**src/rtl/pixel_compositor_if.sv**
```systemverilog
// Pixel-pair input and SDRAM write-FIFO output bundle for pixel_compositor.
// The slave modport is the compositor's view. The master modport is the upstream/downstream view.
interface pixel_compositor_if;
    logic        val;
    logic [9:0]  sync_x;
    logic [9:0]  sync_y;
    logic [4:0]  dvi_r;
    logic [5:0]  dvi_g;
    logic [4:0]  dvi_b;
    logic [4:0]  ccd_r;
    logic [5:0]  ccd_g;
    logic [4:0]  ccd_b;
    logic [1:0]  mode;
    logic [4:0]  alpha;
    logic        clr_ovf;
    logic        wrfull;
    logic        wrreq;
    logic [18:0] wr_addr;
    logic [15:0] wr_data;
    logic        frame_start;
    logic        overflow;

    modport slave (
        input  val, sync_x, sync_y, dvi_r, dvi_g, dvi_b, ccd_r, ccd_g, ccd_b,
               mode, alpha, clr_ovf, wrfull,
        output wrreq, wr_addr, wr_data, frame_start, overflow
    );

    modport master (
        output val, sync_x, sync_y, dvi_r, dvi_g, dvi_b, ccd_r, ccd_g, ccd_b,
               mode, alpha, clr_ovf, wrfull,
        input  wrreq, wr_addr, wr_data, frame_start, overflow
    );
endinterface

```
**src/rtl/pixel_compositor.sv**
```systemverilog
// Composites DVI and CCD RGB565 pixels, forms the frame-buffer address and queues the
// result in a small skid FIFO toward the SDRAM write FIFO.
module pc_chan #(
    parameter int W = 5
) (
    input  logic         clk_25,
    input  logic         rst_n,
    input  logic         ld,
    input  logic         en2,
    input  logic [4:0]   a,
    input  logic [W-1:0] dvi,
    input  logic [W-1:0] ccd,
    input  logic [1:0]   sel,
    output logic [W-1:0] out
);
    localparam int PW = W + 4;

    logic [PW-1:0] s1_p, sum;
    logic [W-1:0]  s1_dvi, s1_ccd;
    logic [4:0]    inv_a;

    assign inv_a = 5'd16 - a;
    // The maximum is 16*(2^W-1)+8. This still fits in PW bits, so the rounding add cannot wrap.
    assign sum   = s1_p + PW'(8);

    always_ff @(posedge clk_25 or negedge rst_n) begin
        if (!rst_n) begin
            s1_p   <= '0;
            s1_dvi <= '0;
            s1_ccd <= '0;
            out    <= '0;
        end else begin
            if (ld) begin
                s1_p   <= PW'(ccd) * PW'(a) + PW'(dvi) * PW'(inv_a);
                s1_dvi <= dvi;
                s1_ccd <= ccd;
            end
            if (en2) begin
                case (sel)
                    2'd0:    out <= s1_dvi;
                    2'd1:    out <= s1_ccd;
                    default: out <= sum[PW-1:4];
                endcase
            end
        end
    end
endmodule

module pixel_compositor #(
    parameter int H_ACTIVE   = 640,
    parameter int V_ACTIVE   = 480,
    parameter int SPLIT_X    = 320,
    parameter int FIFO_DEPTH = 4
) (
    input  logic              clk_25,
    input  logic              rst_n,
    pixel_compositor_if.slave bus
);
    localparam int PTR_W = (FIFO_DEPTH > 1) ? $clog2(FIFO_DEPTH) : 1;

    typedef struct packed {
        logic [18:0] addr;
        logic [15:0] data;
    } wr_ent_t;

    logic        first;
    logic [4:0]  a_clamp, sh_alpha, eff_a;
    logic [1:0]  sh_mode, eff_mode, s1_mode, sel2;
    logic [2:1]  vld_pipe;
    logic [9:0]  s1_x, s1_y;
    logic        s1_inr;
    logic [18:0] s2_addr;
    logic [4:0]  s2_r, s2_b;
    logic [5:0]  s2_g;

    wr_ent_t [FIFO_DEPTH-1:0] mem;
    logic [PTR_W-1:0] wr_ptr, rd_ptr;
    logic [PTR_W:0]   count;
    logic             full, push, pop, push_ok, drop;
    wr_ent_t          head;

    // Pixel (0,0) reloads the frame config and uses it at once. Every other pixel uses the shadow copy.
    assign first    = bus.val && (bus.sync_x == 10'd0) && (bus.sync_y == 10'd0);
    assign a_clamp  = (bus.alpha > 5'd16) ? 5'd16 : bus.alpha;
    assign eff_mode = first ? bus.mode : sh_mode;
    assign eff_a    = first ? a_clamp  : sh_alpha;
    assign sel2     = (s1_mode == 2'd3) ? ((s1_x < 10'(SPLIT_X)) ? 2'd0 : 2'd1) : s1_mode;

    pc_chan #(.W(5)) u_chan_r (.clk_25(clk_25), .rst_n(rst_n), .ld(bus.val), .en2(vld_pipe[1]),
        .a(eff_a), .dvi(bus.dvi_r), .ccd(bus.ccd_r), .sel(sel2), .out(s2_r));
    pc_chan #(.W(6)) u_chan_g (.clk_25(clk_25), .rst_n(rst_n), .ld(bus.val), .en2(vld_pipe[1]),
        .a(eff_a), .dvi(bus.dvi_g), .ccd(bus.ccd_g), .sel(sel2), .out(s2_g));
    pc_chan #(.W(5)) u_chan_b (.clk_25(clk_25), .rst_n(rst_n), .ld(bus.val), .en2(vld_pipe[1]),
        .a(eff_a), .dvi(bus.dvi_b), .ccd(bus.ccd_b), .sel(sel2), .out(s2_b));

    always_ff @(posedge clk_25 or negedge rst_n) begin
        if (!rst_n) begin
            vld_pipe        <= '0;
            sh_mode         <= 2'd0;
            sh_alpha        <= 5'd8;
            bus.frame_start <= 1'b0;
            s1_x            <= '0;
            s1_y            <= '0;
            s1_inr          <= 1'b0;
            s1_mode         <= '0;
            s2_addr         <= '0;
        end else begin
            vld_pipe        <= {vld_pipe[1] && s1_inr, bus.val};
            bus.frame_start <= first;
            if (first) begin
                sh_mode  <= bus.mode;
                sh_alpha <= a_clamp;
            end
            if (bus.val) begin
                s1_x    <= bus.sync_x;
                s1_y    <= bus.sync_y;
                s1_inr  <= (bus.sync_x < 10'(H_ACTIVE)) && (bus.sync_y < 10'(V_ACTIVE));
                s1_mode <= eff_mode;
            end
            if (vld_pipe[1])
                s2_addr <= 19'(s1_y) * 19'(H_ACTIVE) + 19'(s1_x);
        end
    end

    // Skid FIFO. When full, a push is accepted only if a pop frees a slot on the same edge.
    assign head        = mem[rd_ptr];
    assign full        = (count == (PTR_W+1)'(FIFO_DEPTH));
    assign bus.wrreq   = (count != '0) && !bus.wrfull;
    assign bus.wr_addr = head.addr;
    assign bus.wr_data = head.data;
    assign push        = vld_pipe[2];
    assign pop         = bus.wrreq;
    assign push_ok     = push && (!full || pop);
    assign drop        = push && full && !pop;

    always_ff @(posedge clk_25 or negedge rst_n) begin
        if (!rst_n) begin
            mem          <= '0;
            wr_ptr       <= '0;
            rd_ptr       <= '0;
            count        <= '0;
            bus.overflow <= 1'b0;
        end else begin
            if (push_ok) begin
                mem[wr_ptr] <= '{addr: s2_addr, data: {s2_r, s2_g, s2_b}};
                wr_ptr      <= wr_ptr + 1'b1;
            end
            if (pop)
                rd_ptr <= rd_ptr + 1'b1;
            case ({push_ok, pop})
                2'b10:   count <= count + 1'b1;
                2'b01:   count <= count - 1'b1;
                default: count <= count;
            endcase
            if (drop)
                bus.overflow <= 1'b1;
            else if (bus.clr_ovf)
                bus.overflow <= 1'b0;
        end
    end
endmodule

```
**src/flat_wrapper.sv**
```systemverilog
// flat-port wrapper written by rule: the top's interface ports become plain ports
module pixel_compositor_flat 
#(
    parameter int H_ACTIVE   = 640,
    parameter int V_ACTIVE   = 480,
    parameter int SPLIT_X    = 320,
    parameter int FIFO_DEPTH = 4
)
  (clk_25, rst_n, bus_val, bus_sync_x, bus_sync_y, bus_dvi_r, bus_dvi_g, bus_dvi_b, bus_ccd_r, bus_ccd_g, bus_ccd_b, bus_mode, bus_alpha, bus_clr_ovf, bus_wrfull, bus_wrreq, bus_wr_addr, bus_wr_data, bus_frame_start, bus_overflow);
  pixel_compositor_if bus_i ();
  input  logic clk_25;
  input  logic rst_n;
  input wire logic [$bits(bus_i.val)-1:0] bus_val;
  input wire logic [$bits(bus_i.sync_x)-1:0] bus_sync_x;
  input wire logic [$bits(bus_i.sync_y)-1:0] bus_sync_y;
  input wire logic [$bits(bus_i.dvi_r)-1:0] bus_dvi_r;
  input wire logic [$bits(bus_i.dvi_g)-1:0] bus_dvi_g;
  input wire logic [$bits(bus_i.dvi_b)-1:0] bus_dvi_b;
  input wire logic [$bits(bus_i.ccd_r)-1:0] bus_ccd_r;
  input wire logic [$bits(bus_i.ccd_g)-1:0] bus_ccd_g;
  input wire logic [$bits(bus_i.ccd_b)-1:0] bus_ccd_b;
  input wire logic [$bits(bus_i.mode)-1:0] bus_mode;
  input wire logic [$bits(bus_i.alpha)-1:0] bus_alpha;
  input wire logic [$bits(bus_i.clr_ovf)-1:0] bus_clr_ovf;
  input wire logic [$bits(bus_i.wrfull)-1:0] bus_wrfull;
  output wire logic [$bits(bus_i.wrreq)-1:0] bus_wrreq;
  output wire logic [$bits(bus_i.wr_addr)-1:0] bus_wr_addr;
  output wire logic [$bits(bus_i.wr_data)-1:0] bus_wr_data;
  output wire logic [$bits(bus_i.frame_start)-1:0] bus_frame_start;
  output wire logic [$bits(bus_i.overflow)-1:0] bus_overflow;
  assign bus_i.val = bus_val;
  assign bus_i.sync_x = bus_sync_x;
  assign bus_i.sync_y = bus_sync_y;
  assign bus_i.dvi_r = bus_dvi_r;
  assign bus_i.dvi_g = bus_dvi_g;
  assign bus_i.dvi_b = bus_dvi_b;
  assign bus_i.ccd_r = bus_ccd_r;
  assign bus_i.ccd_g = bus_ccd_g;
  assign bus_i.ccd_b = bus_ccd_b;
  assign bus_i.mode = bus_mode;
  assign bus_i.alpha = bus_alpha;
  assign bus_i.clr_ovf = bus_clr_ovf;
  assign bus_i.wrfull = bus_wrfull;
  assign bus_wrreq = bus_i.wrreq;
  assign bus_wr_addr = bus_i.wr_addr;
  assign bus_wr_data = bus_i.wr_data;
  assign bus_frame_start = bus_i.frame_start;
  assign bus_overflow = bus_i.overflow;
  pixel_compositor #(.H_ACTIVE(H_ACTIVE), .V_ACTIVE(V_ACTIVE), .SPLIT_X(SPLIT_X), .FIFO_DEPTH(FIFO_DEPTH)) u_core (.clk_25(clk_25), .rst_n(rst_n), .bus(bus_i));
endmodule
```
**config.mk**
```make
export PLATFORM = ihp-sg13g2
export DESIGN_NAME = pixel_compositor_flat
export DESIGN_NICKNAME = d
export VERILOG_FILES = /design/src/rtl/pixel_compositor_if.sv /design/src/rtl/pixel_compositor.sv /design/src/flat_wrapper.sv
export SDC_FILE = /design/constraint.sdc
export NUM_CORES = 1
export LEC_CHECK = 0
export ABC_AREA = 1
export BUFFER_PORTS_ARGS = -buffer_cell sg13g2_buf_2
export CAP_MARGIN = 25
export CORE_MARGIN = 20
export CORE_UTILIZATION = 46
export DETAILED_ROUTE_END_ITERATION = 10
export PLACE_DENSITY = 0.66
export RECOVER_POWER = 50
export SETUP_SLACK_MARGIN = 0.15
export SLEW_MARGIN = 20
export SYNTH_ARGS = -nofsm -noshare
export SYNTH_HDL_FRONTEND = slang
export SYNTH_SLANG_ARGS = --single-unit
```
**constraint.sdc**
```tcl
create_clock -name clk_25 -period 4 [get_ports clk_25]
set_input_delay 0.4 -clock clk_25 [delete_from_list [all_inputs] [get_ports clk_25]]
set_output_delay 0.4 -clock clk_25 [all_outputs]
set_load 0.05 [all_outputs]
```
---- Word-level counts from Yosys, hierarchy flattened ----
Cells that the tools add are included.
operators by class
  add/subtract/negate cells ............... 12
  multipliers ............................. 7
  divide/modulo/power cells ............... 0
  order comparisons ....................... 7
  equality and inequality tests ........... 5
  shift operators ......................... 0
  muxes and demuxes ....................... 16
  bitwise gates (word level) .............. 0
  reductions and logical operators ........ 19
operator list
  operator                                                     count
  bitwise mux 140 bit                                          1
  binary-select mux 35 bit (select 2 bit)                      1
  demux 35 bit (select 2 bit)                                  1
  2-to-1 mux 35 bit                                            2
  multiplier 5 x 5 -> 9 bit                                    4
  logical NOT 10 bit                                           2
  less-than comparator 10 x 9 -> 1 bit, second input constant  2
  multiplier 6 x 5 -> 10 bit                                   2
  one-hot mux 5 bit (2 select lines)                           2
  adder 19 x 10 -> 19 bit                                      1
  adder 9 x 4 -> 9 bit, second input constant                  2
  adder 9 bit                                                  2
  multiplier 10 x 3 -> 12 bit, second input constant           1
  one-hot mux 6 bit (2 select lines)                           1
  adder 10 bit                                                 1
  adder 10 x 4 -> 10 bit, second input constant                1
  less-than comparator 10 bit, second input constant           1
  2-to-1 mux 5 bit                                             2
  logical AND 1 bit                                            9
  less-than comparator 2 x 3 -> 1 bit, second input constant   2
  one-hot mux 3 bit (2 select lines)                           1
  > comparator 5 bit, second input constant                    1
  subtractor 5 bit, first input constant                       1
  adder 2 x 1 -> 2 bit, second input constant                  2
  13 further kinds                                             21
storage, ports and cells
  bits in registers ....................... 276
  latch bits .............................. 0
  RAM bits ................................ 0
  ROM bits ................................ 0
  input bits .............................. 64
  output and inout port bits .............. 38
  word-level logic and storage cells ...... 99
  memories ................................ 0

---- Depth between registers and ports, before layout ----
Gate-level depths: netlist of run 1.
  depth after elaboration ................. 7
  gate-level depth with buffers ........... 47
  gate-level depth less buffers ........... 41

---- By module ----
From an unflattened synthesis of run 1, not the netlist that was laid out.
second synthesis, totals
  cells, all modules ...................... 2306
  area, all modules ....................... 31865.6 um^2
by module, submodules not included
  module                         times used  cells an instance  area each (um^2)  sequential area each (um^2)
  pixel_compositor               1           1030               16908.8           9797.8
  pc_chan (u_core.u_chan_b ...)  2           396                4646.3            1028.8
  pc_chan (u_core.u_chan_g)      1           484                5664.1            1224.7

---- Least setup slack after synthesis of run 1 ----
No wires, ideal clock.
  kind .................................... input -> register
  start point ............................. input bus_val
  end point ............................... register u_core.u_chan_b.s1_p[8]
  library setup time ...................... 0.119 ns
  data arrival time ....................... 3.289 ns
  data required time ...................... 3.881 ns
  slack ................................... 0.591 ns
  cell stages on the path ................. 39
  path buffers ............................ 4
  cell sequence ........................... buf_8 -> inv_8 -> nor2_2 -> nand2_2 -> nor2_2 -> nand3_1 -> buf_4 -> nand2_2 -> nand2_2 -> buf_4 -> nor2_2 -> nand3_1 -> nand2_2 -> nand2_2 -> buf_4 -> a21oi_1 -> nor2_2 -> xnor2_1 -> [... 3 more ...] -> xor2_1 -> xnor2_1 -> nand2_2 -> nand2_2 -> nand2_2 -> nand2_2 -> nor2_2 -> nor2_2 -> xnor2_1 -> inv_1 -> o21ai_1 -> nand2_2 -> nand2_2 -> nand2_2 -> nand2_1 -> nand2_1 -> nand3_1 -> nand2_1
between the ends
  cells in the longest elaborated chain, start to end .. 6
  elaborated cells between the ends (all ways) .. 7
  classes of those cells .................. 2 x add/sub; 2 x mul; 1 x mux; 2 x reduce/logical
ends and longest elaborated chain
  item                             line                    text
  from (decl)                      flat_wrapper.sv:13      input wire logic [$bits(bus_i.val)-1:0] bus_val;
  logical AND 1 bit (2 in series)  pixel_compositor.sv:83  assign first = bus.val && (bus.sync_x == 10'd0) && (bus.sync_y == 10'd0);
  2-to-1 mux 5 bit                 -
  subtractor 5 bit                 pixel_compositor.sv:22  assign inv_a = 5'd16 - a;
  multiplier 5 x 5 -> 9 bit        pixel_compositor.sv:34  s1_p <= PW'(ccd) * PW'(a) + PW'(dvi) * PW'(inv_a);
  adder 9 bit                      pixel_compositor.sv:34
  to (signal assigned)             pixel_compositor.sv:34
  to (decl)                        pixel_compositor.sv:18  logic [PW-1:0] s1_p, sum;
Parallel ways exist; a longest one is shown, timed or not.
A chain may end at the register's enable or synchronous reset.

---- Worst setup path after layout of run 1 ----
  start point ............................. input bus_val
  end point ............................... register u_core.u_chan_r.s1_p[8]
between the ends
  cells in the longest elaborated chain, start to end .. 6
  elaborated cells between the ends (all ways) .. 7
  classes of those cells .................. 2 x add/sub; 2 x mul; 1 x mux; 2 x reduce/logical
ends and longest elaborated chain
  item                                 line                    text
  logical AND 1 bit (*) (2 in series)  pixel_compositor.sv:83
  2-to-1 mux 5 bit (*)                 -
  via u_core.eff_a[1]                  pixel_compositor.sv:67  logic [4:0] a_clamp, sh_alpha, eff_a;
  subtractor 5 bit                     pixel_compositor.sv:22
  multiplier 5 x 5 -> 9 bit            pixel_compositor.sv:34
  adder 9 bit (*)                      pixel_compositor.sv:34
  to (signal assigned)                 pixel_compositor.sv:34
  to (decl)                            pixel_compositor.sv:18
Mark *: on every way through the listed nets, which the timed path passes. The rest lies on a longest branch.

==> results of run 1 <==
## synthesized netlist by cell type, types with 4 or more instances
cell type,n,share of area
nand2_1,425,0.10
dfrbpq_1,267,0.42
nor2_1,231,0.054
o21ai_1,226,0.066
a21oi_1,210,0.062
inv_1,176,0.031
xnor2_1,136,0.064
xor2_1,118,0.055
buf_1,107,0.025
nand3_1,72,0.021
a22oi_1,53,0.019
nor2b_1,50,0.015
nand2_2,39,0.014
and2_1,26,0.0076
nor2_2,19,0.0067
mux2_1,14,0.0082
nand2b_1,13,0.0038
a21o_1,12,0.0049
a221oi_1,11,0.0052
nor3_1,11,0.0032
buf_2,9,0.0026
buf_4,5,0.0023
nand4_1,4,0.0014
## path summary, 6_finish.rpt
kind	start	to	slack, ns	cells after the start
max	bus_val	u_core.u_chan_r.s1_p[8]	0.38	39
min	bus_sync_x[6]	u_core.s1_x[6]	0.28	3
max reg2reg	u_core.sh_alpha[1]	u_core.u_chan_r.s1_p[8]	0.88	32
min reg2reg	u_core.s1_x[5]	u_core.s2_addr[5]	0.28	2
max in group asynchronous	rst_n	u_core.mem[107]	2.40	6
min in group asynchronous	rst_n	u_core.u_chan_r.s1_p[6]	0.42	1
## power breakdown
group          switching [mW]  internal (mW)
Sequential              0.296           4.71
Combinational            1.62          0.784
Clock                   0.791           1.65
Total                    2.71           7.14
## repair_timing
action	4_1_cts	5_1_grt
setup endpoints to repair	0	9
setup buffers	0	24
hold buffers	0	0
gates resized for setup	0	9
## cells in the final DEF, fill, tap and decap left out
cell type,n
nand3_1,72
a221oi_1,11
buf_8,11
mux2_1,14
nand4_1,4
or2_1,3
nand2b_1,13
nand3b_1,3
nor2_1,229
a21o_1,12
buf_4,4
xnor2_1,136
inv_1,176
nor2_2,21
a22oi_1,53
inv_8,2
and2_1,26
dfrbpq_1,267
buf_2,103
a21oi_1,208
nand2_1,425
buf_16,41
o21ai_1,226
a21oi_2,4
buf_1,205
nand2_2,39
xor2_1,118
inv_2,3
nor2b_2,1
nor3_1,11
nor2b_1,49
## registers in the layout, summed over array words and instances, names as in the netlist, 3 cells and up
register                count
u_core.u_chan_r.out         5
u_core.u_chan_g.s1_p        7
u_core.u_chan_b.out         5
u_core.s2_addr             19
u_core.u_chan_r.s1_ccd      5
u_core.u_chan_g.out         6
u_core.u_chan_r.s1_p        6
u_core.s1_x                10
u_core.mem                140
u_core.count                3
u_core.u_chan_g.s1_dvi      6
u_core.u_chan_r.s1_dvi      5
u_core.u_chan_g.s1_ccd      6
u_core.u_chan_b.s1_dvi      5
u_core.u_chan_b.s1_ccd      5
u_core.sh_alpha             5
u_core.s1_y                10
u_core.u_chan_b.s1_p        6
## routing by layer
layer / part of all wire / up-vias / track usage
Metal1: - / 7968 / -
Metal4: 0.026 / 0 / 0.0004786
Metal2: 0.52 / 6753 / 0.2053
Metal5: 0 / - / 0
Metal3: 0.45 / 257 / 0.1407
## worst max-delay path, delay by kind of cell
family	cells	cell delay, ns
simple gates	24	1.65
xor+xnor	7	1.01
buf+inv	7	0.59
compound gates	1	0.15
## cells by family (layout without fill, tap and decap cells)
kind of cell | after synthesis | after routing | share of synthesized area
multiplexers | 14 | 14 | 0.008208
AO/OA/AOI/OAI | 514 | 514 | 0.1574
buffers and inverters | 304 | 545 | 0.06443
XOR/XNOR | 254 | 254 | 0.1191
flip-flops | 267 | 267 | 0.4226
AND/OR/NAND/NOR | 896 | 896 | 0.2282
## area by class of cell
type / instances / share of cell area
clock buffers: 50 / 0.05990
inverters: 181 / 0.02937
multi-input cells: 1678 / 0.4596
flip-flops and latches: 267 / 0.3781
repair buffers: 314 / 0.07306
==> summary.md, run 1 <==
| Metric | Value |
|---|---|
| Crit path max fanout | `8` |
| CTS sink cnt | `267` |
| Rel. slew slack | `0.8729` |
| Final TNS setup | `0 ns` |
| Routed length on Metal2 | `30850 um` |
| Yosys cell types | `29` |
| Syn Nets | `2313` |
| Clock latency on the worst-skew pair | `0.31 ns` |
| Worst Clk Skew | `0.01242 ns` |
| Sequential Area | `13080 um2` |
| Initial antenna violation count | `0` |
| DIE WIDTH | `299.4 um` |
| Synth Flop Type | `dfrbpq_1` |
| # fillers | `3813` |
| Final Critical Period | `3.618 ns` |
| Clock Tree Buf Depth | `3` |
| Yosys warnings | `1` |
| Via count | `14978` |
| Critical path launch point type | `primary input` |
| DIE AREA | `89630 um2` |
| Final period util | `0.9044` |
| Initial Util | `0.4715` |
| Critical Path RT | `4.19 ns` |
| Finished Layout Cells | `2490` |
| FP Rows | `67` |
| Drt via density | `6.015` |
| Most used cell, CP | `nand2_2` |
| Initial DRT Pass Iterations | `5` |
| Inserted Diodes | `0` |
| Setup WS pre-CTS | `-0.01605 ns` |
| Synthesized area per cell | `13.76 um2` |
| Largest stage delay, worst path | `0.20 ns` |
| Leakage | `2122 nW` |
| # DRC | `0` |
| Total track usage | `0.08503` |
| HPWL Detailed | `47720 um` |
| Largest net degree at the start of global routing | `9` |
| DRT iter0 DRCs | `711` |
| GRT overflow | `0` |
| Core Area | `65650 um2` |
| Placed inst area | `32300 um2` |
| Post-synthesis sequential area ratio | `0.4226` |
| Min Hold Slack | `0.2776 ns` |
| Hold crit path type | `primary input to flop` |
| Placed cells | `2416` |
| Cell count after synthesis | `2249` |
| TAP cells | `0` |
| Crit Path Class | `primary input to flop` |
| Status | `finished, final reports clean` |
| Unrepaired setup endpoints after global routing | `true` |
| Flops & latches, synth | `267` |
| Final hold vios | `0` |
| Max Cap Viol | `0` |
| Final Wtd Congestion | `0.5009` |
| Multi-input logic area | `15900 um2` |
| Wire length on Metal3 | `27020 um` |
| Critical Path AT | `3.80 ns` |
| PwrDens | `284.9 nW/um2` |
| Worst path slowest cell | `xor2_1` |
| Final ANT Viol Nets | `0` |
| CTS Buf Count | `43` |
| Clock slew at reported path FFs | `0.03 ns` |
| Fin area | `34590 um2` |
| Max-fanout violation count | `0` |
| Pins Over Slew Limit | `0` |
| Port Buffers | `101` |
| Worst setup EP type | `flop` |
| Final Util | `0.5270` |
| Final setup viols | `0` |
| Synthesized cell area | `30950 um2` |
| Fmax | `0.2764 GHz` |
| Share of cells above drive strength 1 | `0.09197` |
| Design Power | `9.855 mW` |
| Nets | `2549` |
| Slew @ Worst Pin | `0.3186 ns` |
| Final WL | `59400 um` |
| Root buf cell | `buf_8` |
| CTS tree | `built` |
| Detailed-route wire length per cell | `23.86 um` |
| Global-route wire length before repair | `93430 um` |
| Number of global-route vias before repair | `14925` |
| Post-route setup slack | `0.3822 ns` |
| P&R area growth vs syn | `11.77%` |
| Num ports | `102` |
| Die Height | `299.4 um` |
| Metal4 wire len | `1527 um` |
| Depth of the CTS H-tree | `3` |
| Peak VDD IR | `7.620 mV` |
Note: power is estimated with default switching activity, not from simulation.
==> run 2: changes to the inputs <==
ABC_AREA = unset   (was 1)
PLACE_DENSITY = 0.65   (was 0.66)
==> summary.md, run 2 <==
| Metric | Value |
|---|---|
| Status | `finished, final reports clean` |
| TAP cells | `0 (unchanged)` |
| CTS Buf Count | `43 (unchanged)` |
| Internal | `8.276 mW (+16%)` |
| Number of global-route vias before repair | `17670 (+18%)` |
| Worst Clk Skew | `0.01243 ns (+0.00001070 ns)` |
| Clock share of power | `0.235 (-0.013)` |
| Final TNS setup | `0 ns (unchanged)` |
| Placed cells | `2518 (+4.2%)` |
| Port Buffers | `101 (unchanged)` |
| Design Power | `11.33 mW (+15%)` |
| Unrepaired setup endpoints after global routing | `false` |
| Synth Flop Type | `dfrbpq_1` |
| Most frequent cells in the layout | `buf_1, dfrbpq_1, mux2_1, nand2_1, o21ai_1` |
| Synthesized area per cell | `15.50 um2 (+13%)` |
| Final Critical Period | `3.655 ns (+0.03747 ns)` |
| DIE WIDTH | `323.6 um (+8.1%)` |
| Syn Nets | `2451 (+6.0%)` |
| Largest net degree at the start of global routing | `9 (unchanged)` |
| Rel. slew slack | `0.7883 (-0.08466)` |
| Final period util | `0.9138 (+0.009367)` |
| Switch Pwr | `3.056 mW (+13%)` |
| Hold crit path type | `flop to flop` |
| Hold Buf Count CTS | `0 (unchanged)` |
| Max-fanout violation count | `0 (unchanged)` |
| Via count | `17829 (+19%)` |
| Final hold vios | `0 (unchanged)` |
| Root buf cell | `buf_16` |
| Initial antenna violation count | `0 (unchanged)` |
| FP Rows | `74 (+10%)` |
| # fillers | `4473 (+17%)` |
| Die Height | `323.6 um (+8.1%)` |
| Most common cell in the netlist | `dfrbpq_1` |
| GRT overflow | `0 (unchanged)` |
| Total track usage | `0.09997 (+0.01494)` |
| Synth cell count leaders | `dfrbpq_1, mux2_1, nand2_1, buf_1, o21ai_1` |
| Max Cap Viol | `0 (unchanged)` |
| Largest registers | `u_core.mem (140), u_core.s2_addr (19)` |
| Share of cells above drive strength 1 | `0.08707 (-0.004894)` |
| Worst setup EP type | `flop` |
| Most common cell after layout, fill and taps aside | `buf_1` |
| Clock slew at reported path FFs | `0.03 ns (about the same)` |
| Fmax | `0.2736 GHz (-1.0%)` |
| Reg with most FFs | `u_core.mem` |
| Yosys top cell by area | `dfrbpq_1` |
| Multi-input logic area | `20750 um2 (+31%)` |
| Wire length on Metal3 | `36610 um (+36%)` |
| Drt via density | `6.900 (+15%)` |
| P&R area growth vs syn | `8.114%` |
| # DRC | `0 (unchanged)` |
| Leading cell types by total area after synthesis | `dfrbpq_1, mux2_1, xnor2_1, o21ai_1, nand2_1` |
| Final setup viols | `0 (unchanged)` |
| Initial Util | `0.4672 (-0.004298)` |
| Final ANT Viol Nets | `0 (unchanged)` |
| Core Area | `79220 um2 (+21%)` |
| Sequential Area | `13080 um2 (unchanged)` |
| Critical Path AT | `3.81 ns (about the same)` |
| Post-synthesis sequential area ratio | `0.3534 (-0.06920)` |
| Crit Path Class | `primary input to flop` |
| Critical path launch point type | `primary input` |
| HPWL Detailed | `65600 um (+37%)` |
| Reg power frac | `0.464 (-0.044)` |
| PwrDens | `283.3 nW/um2 (-0.55%)` |
| Cell count after synthesis | `2387 (+6.1%)` |
| Synthesized cell area | `37010 um2 (+20%)` |
| CTS tree | `built` |
| Depth of the CTS H-tree | `3 (unchanged)` |
| Detailed-route wire length per cell | `31.58 um (+32%)` |
| Flops & latches, synth | `267 (unchanged)` |
| DRT iter0 DRCs | `1207 (+70%)` |
| Yosys cell types | `44 (+52%)` |
| DIE AREA | `104700 um2 (+17%)` |
| Routed length on Metal2 | `40180 um (+30%)` |
| Final WL | `81600 um (+37%)` |
| Crit path max fanout | `6 (-2)` |
| Finished Layout Cells | `2584 (+3.8%)` |
| Pins Over Slew Limit | `0 (unchanged)` |
| Metal4 wire len | `4682 um (+210%)` |
| Num ports | `102 (unchanged)` |
| Nets | `2643 (+3.7%)` |
| Yosys warnings | `1 (unchanged)` |
| Slew @ Worst Pin | `0.5309 ns (+0.2123 ns)` |
| Part of the power in combinational logic | `0.302 (+0.058)` |
| Global-route wire length before repair | `124400 um (+33%)` |
| Leakage | `2705 nW (+27%)` |
| Final Wtd Congestion | `0.5326 (+6.3%)` |
| Critical Path RT | `4.15 ns (-0.04 ns)` |
| CTS sink cnt | `267 (unchanged)` |
| Synth top area share | `0.3534 (-0.06920)` |
| Clock latency on the worst-skew pair | `0.27 ns (-0.04 ns)` |
| Initial DRT Pass Iterations | `5 (unchanged)` |
| Clock Tree Buf Depth | `3 (unchanged)` |
| Max FFs per register | `140 (unchanged)` |
| Inserted Diodes | `0 (unchanged)` |
| Switching Fraction | `0.2696 (-0.005440)` |
| Peak VDD IR | `12.43 mV (+63%)` |
[run 2: logic make-up after synthesis]
group                     share of synthesized area
DFF                                          0.3534
and+or+nand+nor                              0.1836
AOI/OAI and AO/OA                            0.1295
xor gates and xnor gates                    0.09374
muxes                                        0.1530
buffers and inverters                       0.08663
[run 2: path summary, 6_finish.rpt]
check	start	slack, ns	cells past startpoint	endpoint
setup / recovery	bus_sync_y[8]	0.34	25	u_core.u_chan_g.s1_p[9]
hold / removal	u_core.bus.overflow	0.28	2	u_core.bus.overflow
setup reg to reg	u_core.sh_alpha[1]	0.72	21	u_core.u_chan_b.s1_p[8]
hold reg to reg	u_core.bus.overflow	0.28	2	u_core.bus.overflow
max in group asynchronous	rst_n	2.36	6	u_core.mem[56]
min in group asynchronous	rst_n	0.68	2	u_core.u_chan_b.s1_ccd[2]
[run 2: stage by stage]
step / instance area (um2) / hold WS (ns) / setup WS, ns / util
floorplan: 37010 / 0.2597 / 0.6793 / -
global placement: 37580 / 0.2798 / 0.1565 / 0.4744
CTS: 39850 / 0.2831 / 0.3467 / 0.5030
global route: 40010 / 0.2667 / 0.1331 / 0.5051
detailed placement: 37580 / 0.2810 / 0.04196 / 0.4744
finish: 40010 / 0.2820 / 0.3448 / 0.5051
[run 2: metal layers]
metal,GRT usage,share of wire,vias up
Metal2,0.2437,0.49,8257
Metal4,0.004042,0.057,24
Metal5,0,0.0014,-
Metal3,0.1606,0.45,706
Metal1,-,-,8842
[run 2: cell type report]
type,instances,share of cell area
multi-input combinational,1762,0.5187
sequential,267,0.3269
timing repair buffer,447,0.08938
clock buffer,50,0.05668
inverter,58,0.008344
[run 2: repair_timing]
| action | CTS | global route |
|---|---|---|
| gates resized for setup | 0 | 7 |
| endpoints found under the setup margin | 0 | 5 |
| endpoints found under the hold margin | 0 | 0 |
| setup buffers | 0 | 16 |
[run 2: worst max-delay path, cell delays in order]
cell and delay, ns:
buf_2 0.10, nor4_2 0.20, buf_4 0.16, nand4_1 0.10
buf_2 0.15, buf_1 0.14, buf_2 0.13, o21ai_1 0.10
buf_2 0.13, nand3_1 0.12, nand4_1 0.09, nand3_1 0.16
xor2_1 0.15, buf_2 0.12, nand3b_1 0.07, and2_1 0.09
and4_1 0.23, mux2_1 0.20, or4_1 0.23, a22oi_1 0.15
nand3_1 0.14, a221oi_1 0.17, a21oi_1 0.11, nand2b_1 0.10
nand4_1 0.04
[run 2: power by group through the flow]
| stage | Combinational [mW] | Sequential, mW | Clock (mW) |
|---|---|---|---|
| 4_1_cts | 3.43 | 5.26 | 2.66 |
| 3_3_place_gp | 3.36 | 5.24 | 0 |
| 6_report | 3.42 | 5.26 | 2.66 |
| 3_5_place_dp | 3.41 | 5.29 | 0 |
| 2_1_floorplan | 2.76 | 5.04 | 0 |
| 5_1_grt | 3.68 | 5.34 | 2.76 |
==> run 3: changes to the inputs <==
CELL_PAD_IN_SITES_DETAIL_PLACEMENT = 0   (was unset)
CELL_PAD_IN_SITES_GLOBAL_PLACEMENT = 1   (was unset)
CORE_MARGIN = unset   (was 20)
PLACE_DENSITY = 0.78   (was 0.65)
==> summary.md, run 3 (synthesis gave the netlist of run 2 again) <==
| Metric | Value |
|---|---|
| Part of the power in combinational logic | `0.301 (about the same)` |
| Crit path max fanout | `7 (+1)` |
| RR Startpoint | `u_core.sh_alpha[0]` |
| GRT overflow | `0 (unchanged)` |
| CTS tree | `built` |
| Die Height | `318.6 um (-1.5%)` |
| Multi-input logic area | `20780 um2 (+0.14%)` |
| Switching Fraction | `0.2689 (-0.0007556)` |
| Nets | `2681 (+1.4%)` |
| Final WL | `81930 um (+0.41%)` |
| Internal | `8.299 mW (+0.28%)` |
| Max-fanout violation count | `0 (unchanged)` |
| Max FFs per register | `140 (unchanged)` |
| Switch Pwr | `3.053 mW (-0.10%)` |
| Hold path startpoint | `u_core.bus.overflow` |
| Reg with most FFs | `u_core.mem` |
| Most frequent cells in the layout | `buf_1, dfrbpq_1, mux2_1` |
| Final setup viols | `0 (unchanged)` |
| Hold Buf Count CTS | `0 (unchanged)` |
| FP Rows | `74 (unchanged)` |
| Clock latency on the worst-skew pair | `0.27 ns (about the same)` |
| Critical path launch point type | `primary input` |
| Total track usage | `0.1025 (+0.002495)` |
| Via count | `17670 (-0.89%)` |
| Core Area | `79220 um2 (unchanged)` |
| Hold crit path type | `flop to flop` |
| Status | `finished, final reports clean` |
| Most common cell after layout, fill and taps aside | `buf_1` |
| # fillers | `4470 (-0.067%)` |
| R2R cell count | `22 (+4.8%)` |
| Fmax | `0.2748 GHz (+0.45%)` |
| Reg power frac | `0.464 (about the same)` |
| Metal4 wire len | `3712 um (-21%)` |
| Rel. slew slack | `0.7034 (-0.08490)` |
| Max Cap Viol | `0 (unchanged)` |
| Design Power | `11.36 mW (+0.18%)` |
| Clock share of power | `0.235 (about the same)` |
| Final hold vios | `0 (unchanged)` |
| Clock slew at reported path FFs | `0.02 ns (about the same)` |
| Clock Tree Buf Depth | `3 (unchanged)` |
| P&R area growth vs syn | `9.031%` |
| Crit Path Class | `primary input to flop` |
| Peak VDD IR | `5.552 mV (-55%)` |
| Critical Path RT | `4.14 ns (about the same)` |
| Final period util | `0.9097 (-0.004075)` |
| Final Wtd Congestion | `0.4992 (-6.3%)` |
| Drt via density | `6.739 (-2.3%)` |
| Worst Clk Skew | `0.01122 ns (-0.001210 ns)` |
| CTS Buf Count | `43 (unchanged)` |
| Worst flop-to-flop path endpoint | `u_core.u_chan_g.s1_p[8]` |
| Reg2Reg Setup Slack | `0.84 ns (+0.12 ns)` |
| Final ANT Viol Nets | `0 (unchanged)` |
| Global-route wire length before repair | `123900 um (-0.44%)` |
| Initial DRT Pass Iterations | `5 (unchanged)` |
| Hold depth | `2 (unchanged)` |
| Initial Util | `0.4672 (unchanged)` |
| Pins Over Slew Limit | `0 (unchanged)` |
| Placed cells | `2532 (+0.56%)` |
| Root buf cell | `buf_16` |
| Sequential Area | `13080 um2 (unchanged)` |
| Wire length on Metal3 | `36970 um (+0.98%)` |
| Share of cells above drive strength 1 | `0.09458 (+0.007510)` |
| # DRC | `0 (unchanged)` |
| Port Buffers | `101 (unchanged)` |
| Num ports | `102 (unchanged)` |
| HPWL Detailed | `65400 um (-0.31%)` |
| Depth of the CTS H-tree | `3 (unchanged)` |
| Worst setup EP type | `flop` |
| Hold endpoint | `u_core.bus.overflow` |
| TAP cells | `0 (unchanged)` |
| Detailed-route wire length per cell | `31.25 um (-1.0%)` |
| Leakage | `2674 nW (-1.1%)` |
| Slew @ Worst Pin | `0.7438 ns (+0.2129 ns)` |
| DIE AREA | `101500 um2 (-3.1%)` |
| Unrepaired setup endpoints after global routing | `false` |
| Routed length on Metal2 | `41110 um (+2.3%)` |
| Finished Layout Cells | `2622 (+1.5%)` |
| Critical Path AT | `3.77 ns (-0.04 ns)` |
| CTS sink cnt | `267 (unchanged)` |
| Number of global-route vias before repair | `17534 (-0.77%)` |
| Initial antenna violation count | `1 (+1)` |
| Largest net degree at the start of global routing | `9 (unchanged)` |
| Final Critical Period | `3.639 ns (-0.01630 ns)` |
| Inserted Diodes | `0 (unchanged)` |
| Largest registers | `u_core.mem (140), u_core.s2_addr (19)` |
| DRT iter0 DRCs | `1163 (-3.6%)` |
| PwrDens | `281.4 nW/um2 (-0.67%)` |
| DIE WIDTH | `318.6 um (-1.5%)` |
## run 3: power by group through the flow
stage / registers [mW] / logic [mW] / clock network, mW
CTS: 5.27 / 3.41 / 2.67
global route: 5.34 / 3.70 / 2.76
global placement: 5.24 / 3.34 / 0
finish: 5.26 / 3.42 / 2.67
detailed placement: 5.28 / 3.39 / 0
floorplan: 5.04 / 2.76 / 0
## run 3: worst max path at each step
stage | slack (ns) | startpoint | depth (start not counted) | end
floorplan | 0.68 | bus_sync_y[0] | 27 | u_core.u_chan_g.s1_p[9]
global placement | 0.01 | bus_sync_y[8] | 22 | u_core.u_chan_r.s1_p[7]
detailed placement | -0.07 | bus_sync_y[8] | 23 | u_core.u_chan_g.s1_p[9]
CTS | 0.21 | bus_sync_y[8] | 23 | u_core.u_chan_g.s1_p[9]
global route | 0.13 | bus_sync_x[0] | 24 | u_core.u_chan_g.s1_p[9]
finish | 0.36 | bus_sync_x[0] | 24 | u_core.u_chan_g.s1_p[8]
## run 3: metrics by stage
stage / utilization / TNS [ns] / hold slack (ns) / setup slack (ns) / area, um2
floorplan: - / 0 / 0.2597 / 0.6793 / 37010
global placement: 0.4752 / 0 / 0.2773 / 0.01026 / 37640
detailed placement: 0.4752 / -0.1660 / 0.2829 / -0.06848 / 37640
CTS: 0.5038 / 0 / 0.2815 / 0.2052 / 39910
global route: 0.5094 / 0 / 0.2838 / 0.1302 / 40350
finish: 0.5094 / 0 / 0.2850 / 0.3611 / 40350
## run 3: layer usage
metal / share of wire / vias to the layer above / global-route usage
Metal2: 0.50 / 8183 / 0.2507
Metal5: 0.0017 / - / 0
Metal4: 0.045 / 18 / 0.001636
Metal3: 0.45 / 545 / 0.1657
Metal1: - / 8924 / -
## run 3: critical path, cell delays in order
cell      delay, ns
buf_2          0.07
nor4_2         0.22
buf_2          0.14
and4_2         0.29
buf_8          0.13
buf_2          0.09
nand4_1        0.10
a221oi_1       0.22
or4_1          0.16
nand4_1        0.10
buf_2          0.12
nor3_1         0.09
o21ai_1        0.13
mux2_1         0.16
and4_1         0.20
mux2_1         0.19
or4_1          0.23
a22oi_1        0.13
nand4_1        0.14
nand3b_1       0.07
buf_4          0.10
nand2_1        0.07
xnor2_1        0.12
a21oi_1        0.08
## run 3: area by class of cell
cell class              count  share of cell area
multi-input cells        1762              0.5150
flip-flops and latches    267              0.3242
repair buffers            485             0.09627
clock buffers              50             0.05621
inverters                  58            0.008319
## run 3: timing repair
| action | CTS | global route |
|---|---|---|
| endpoints found under the hold margin | 0 | 0 |
| setup buffers | 0 | 40 |
| endpoints found under the setup margin | 0 | 11 |
| resized for setup | 0 | 24 |
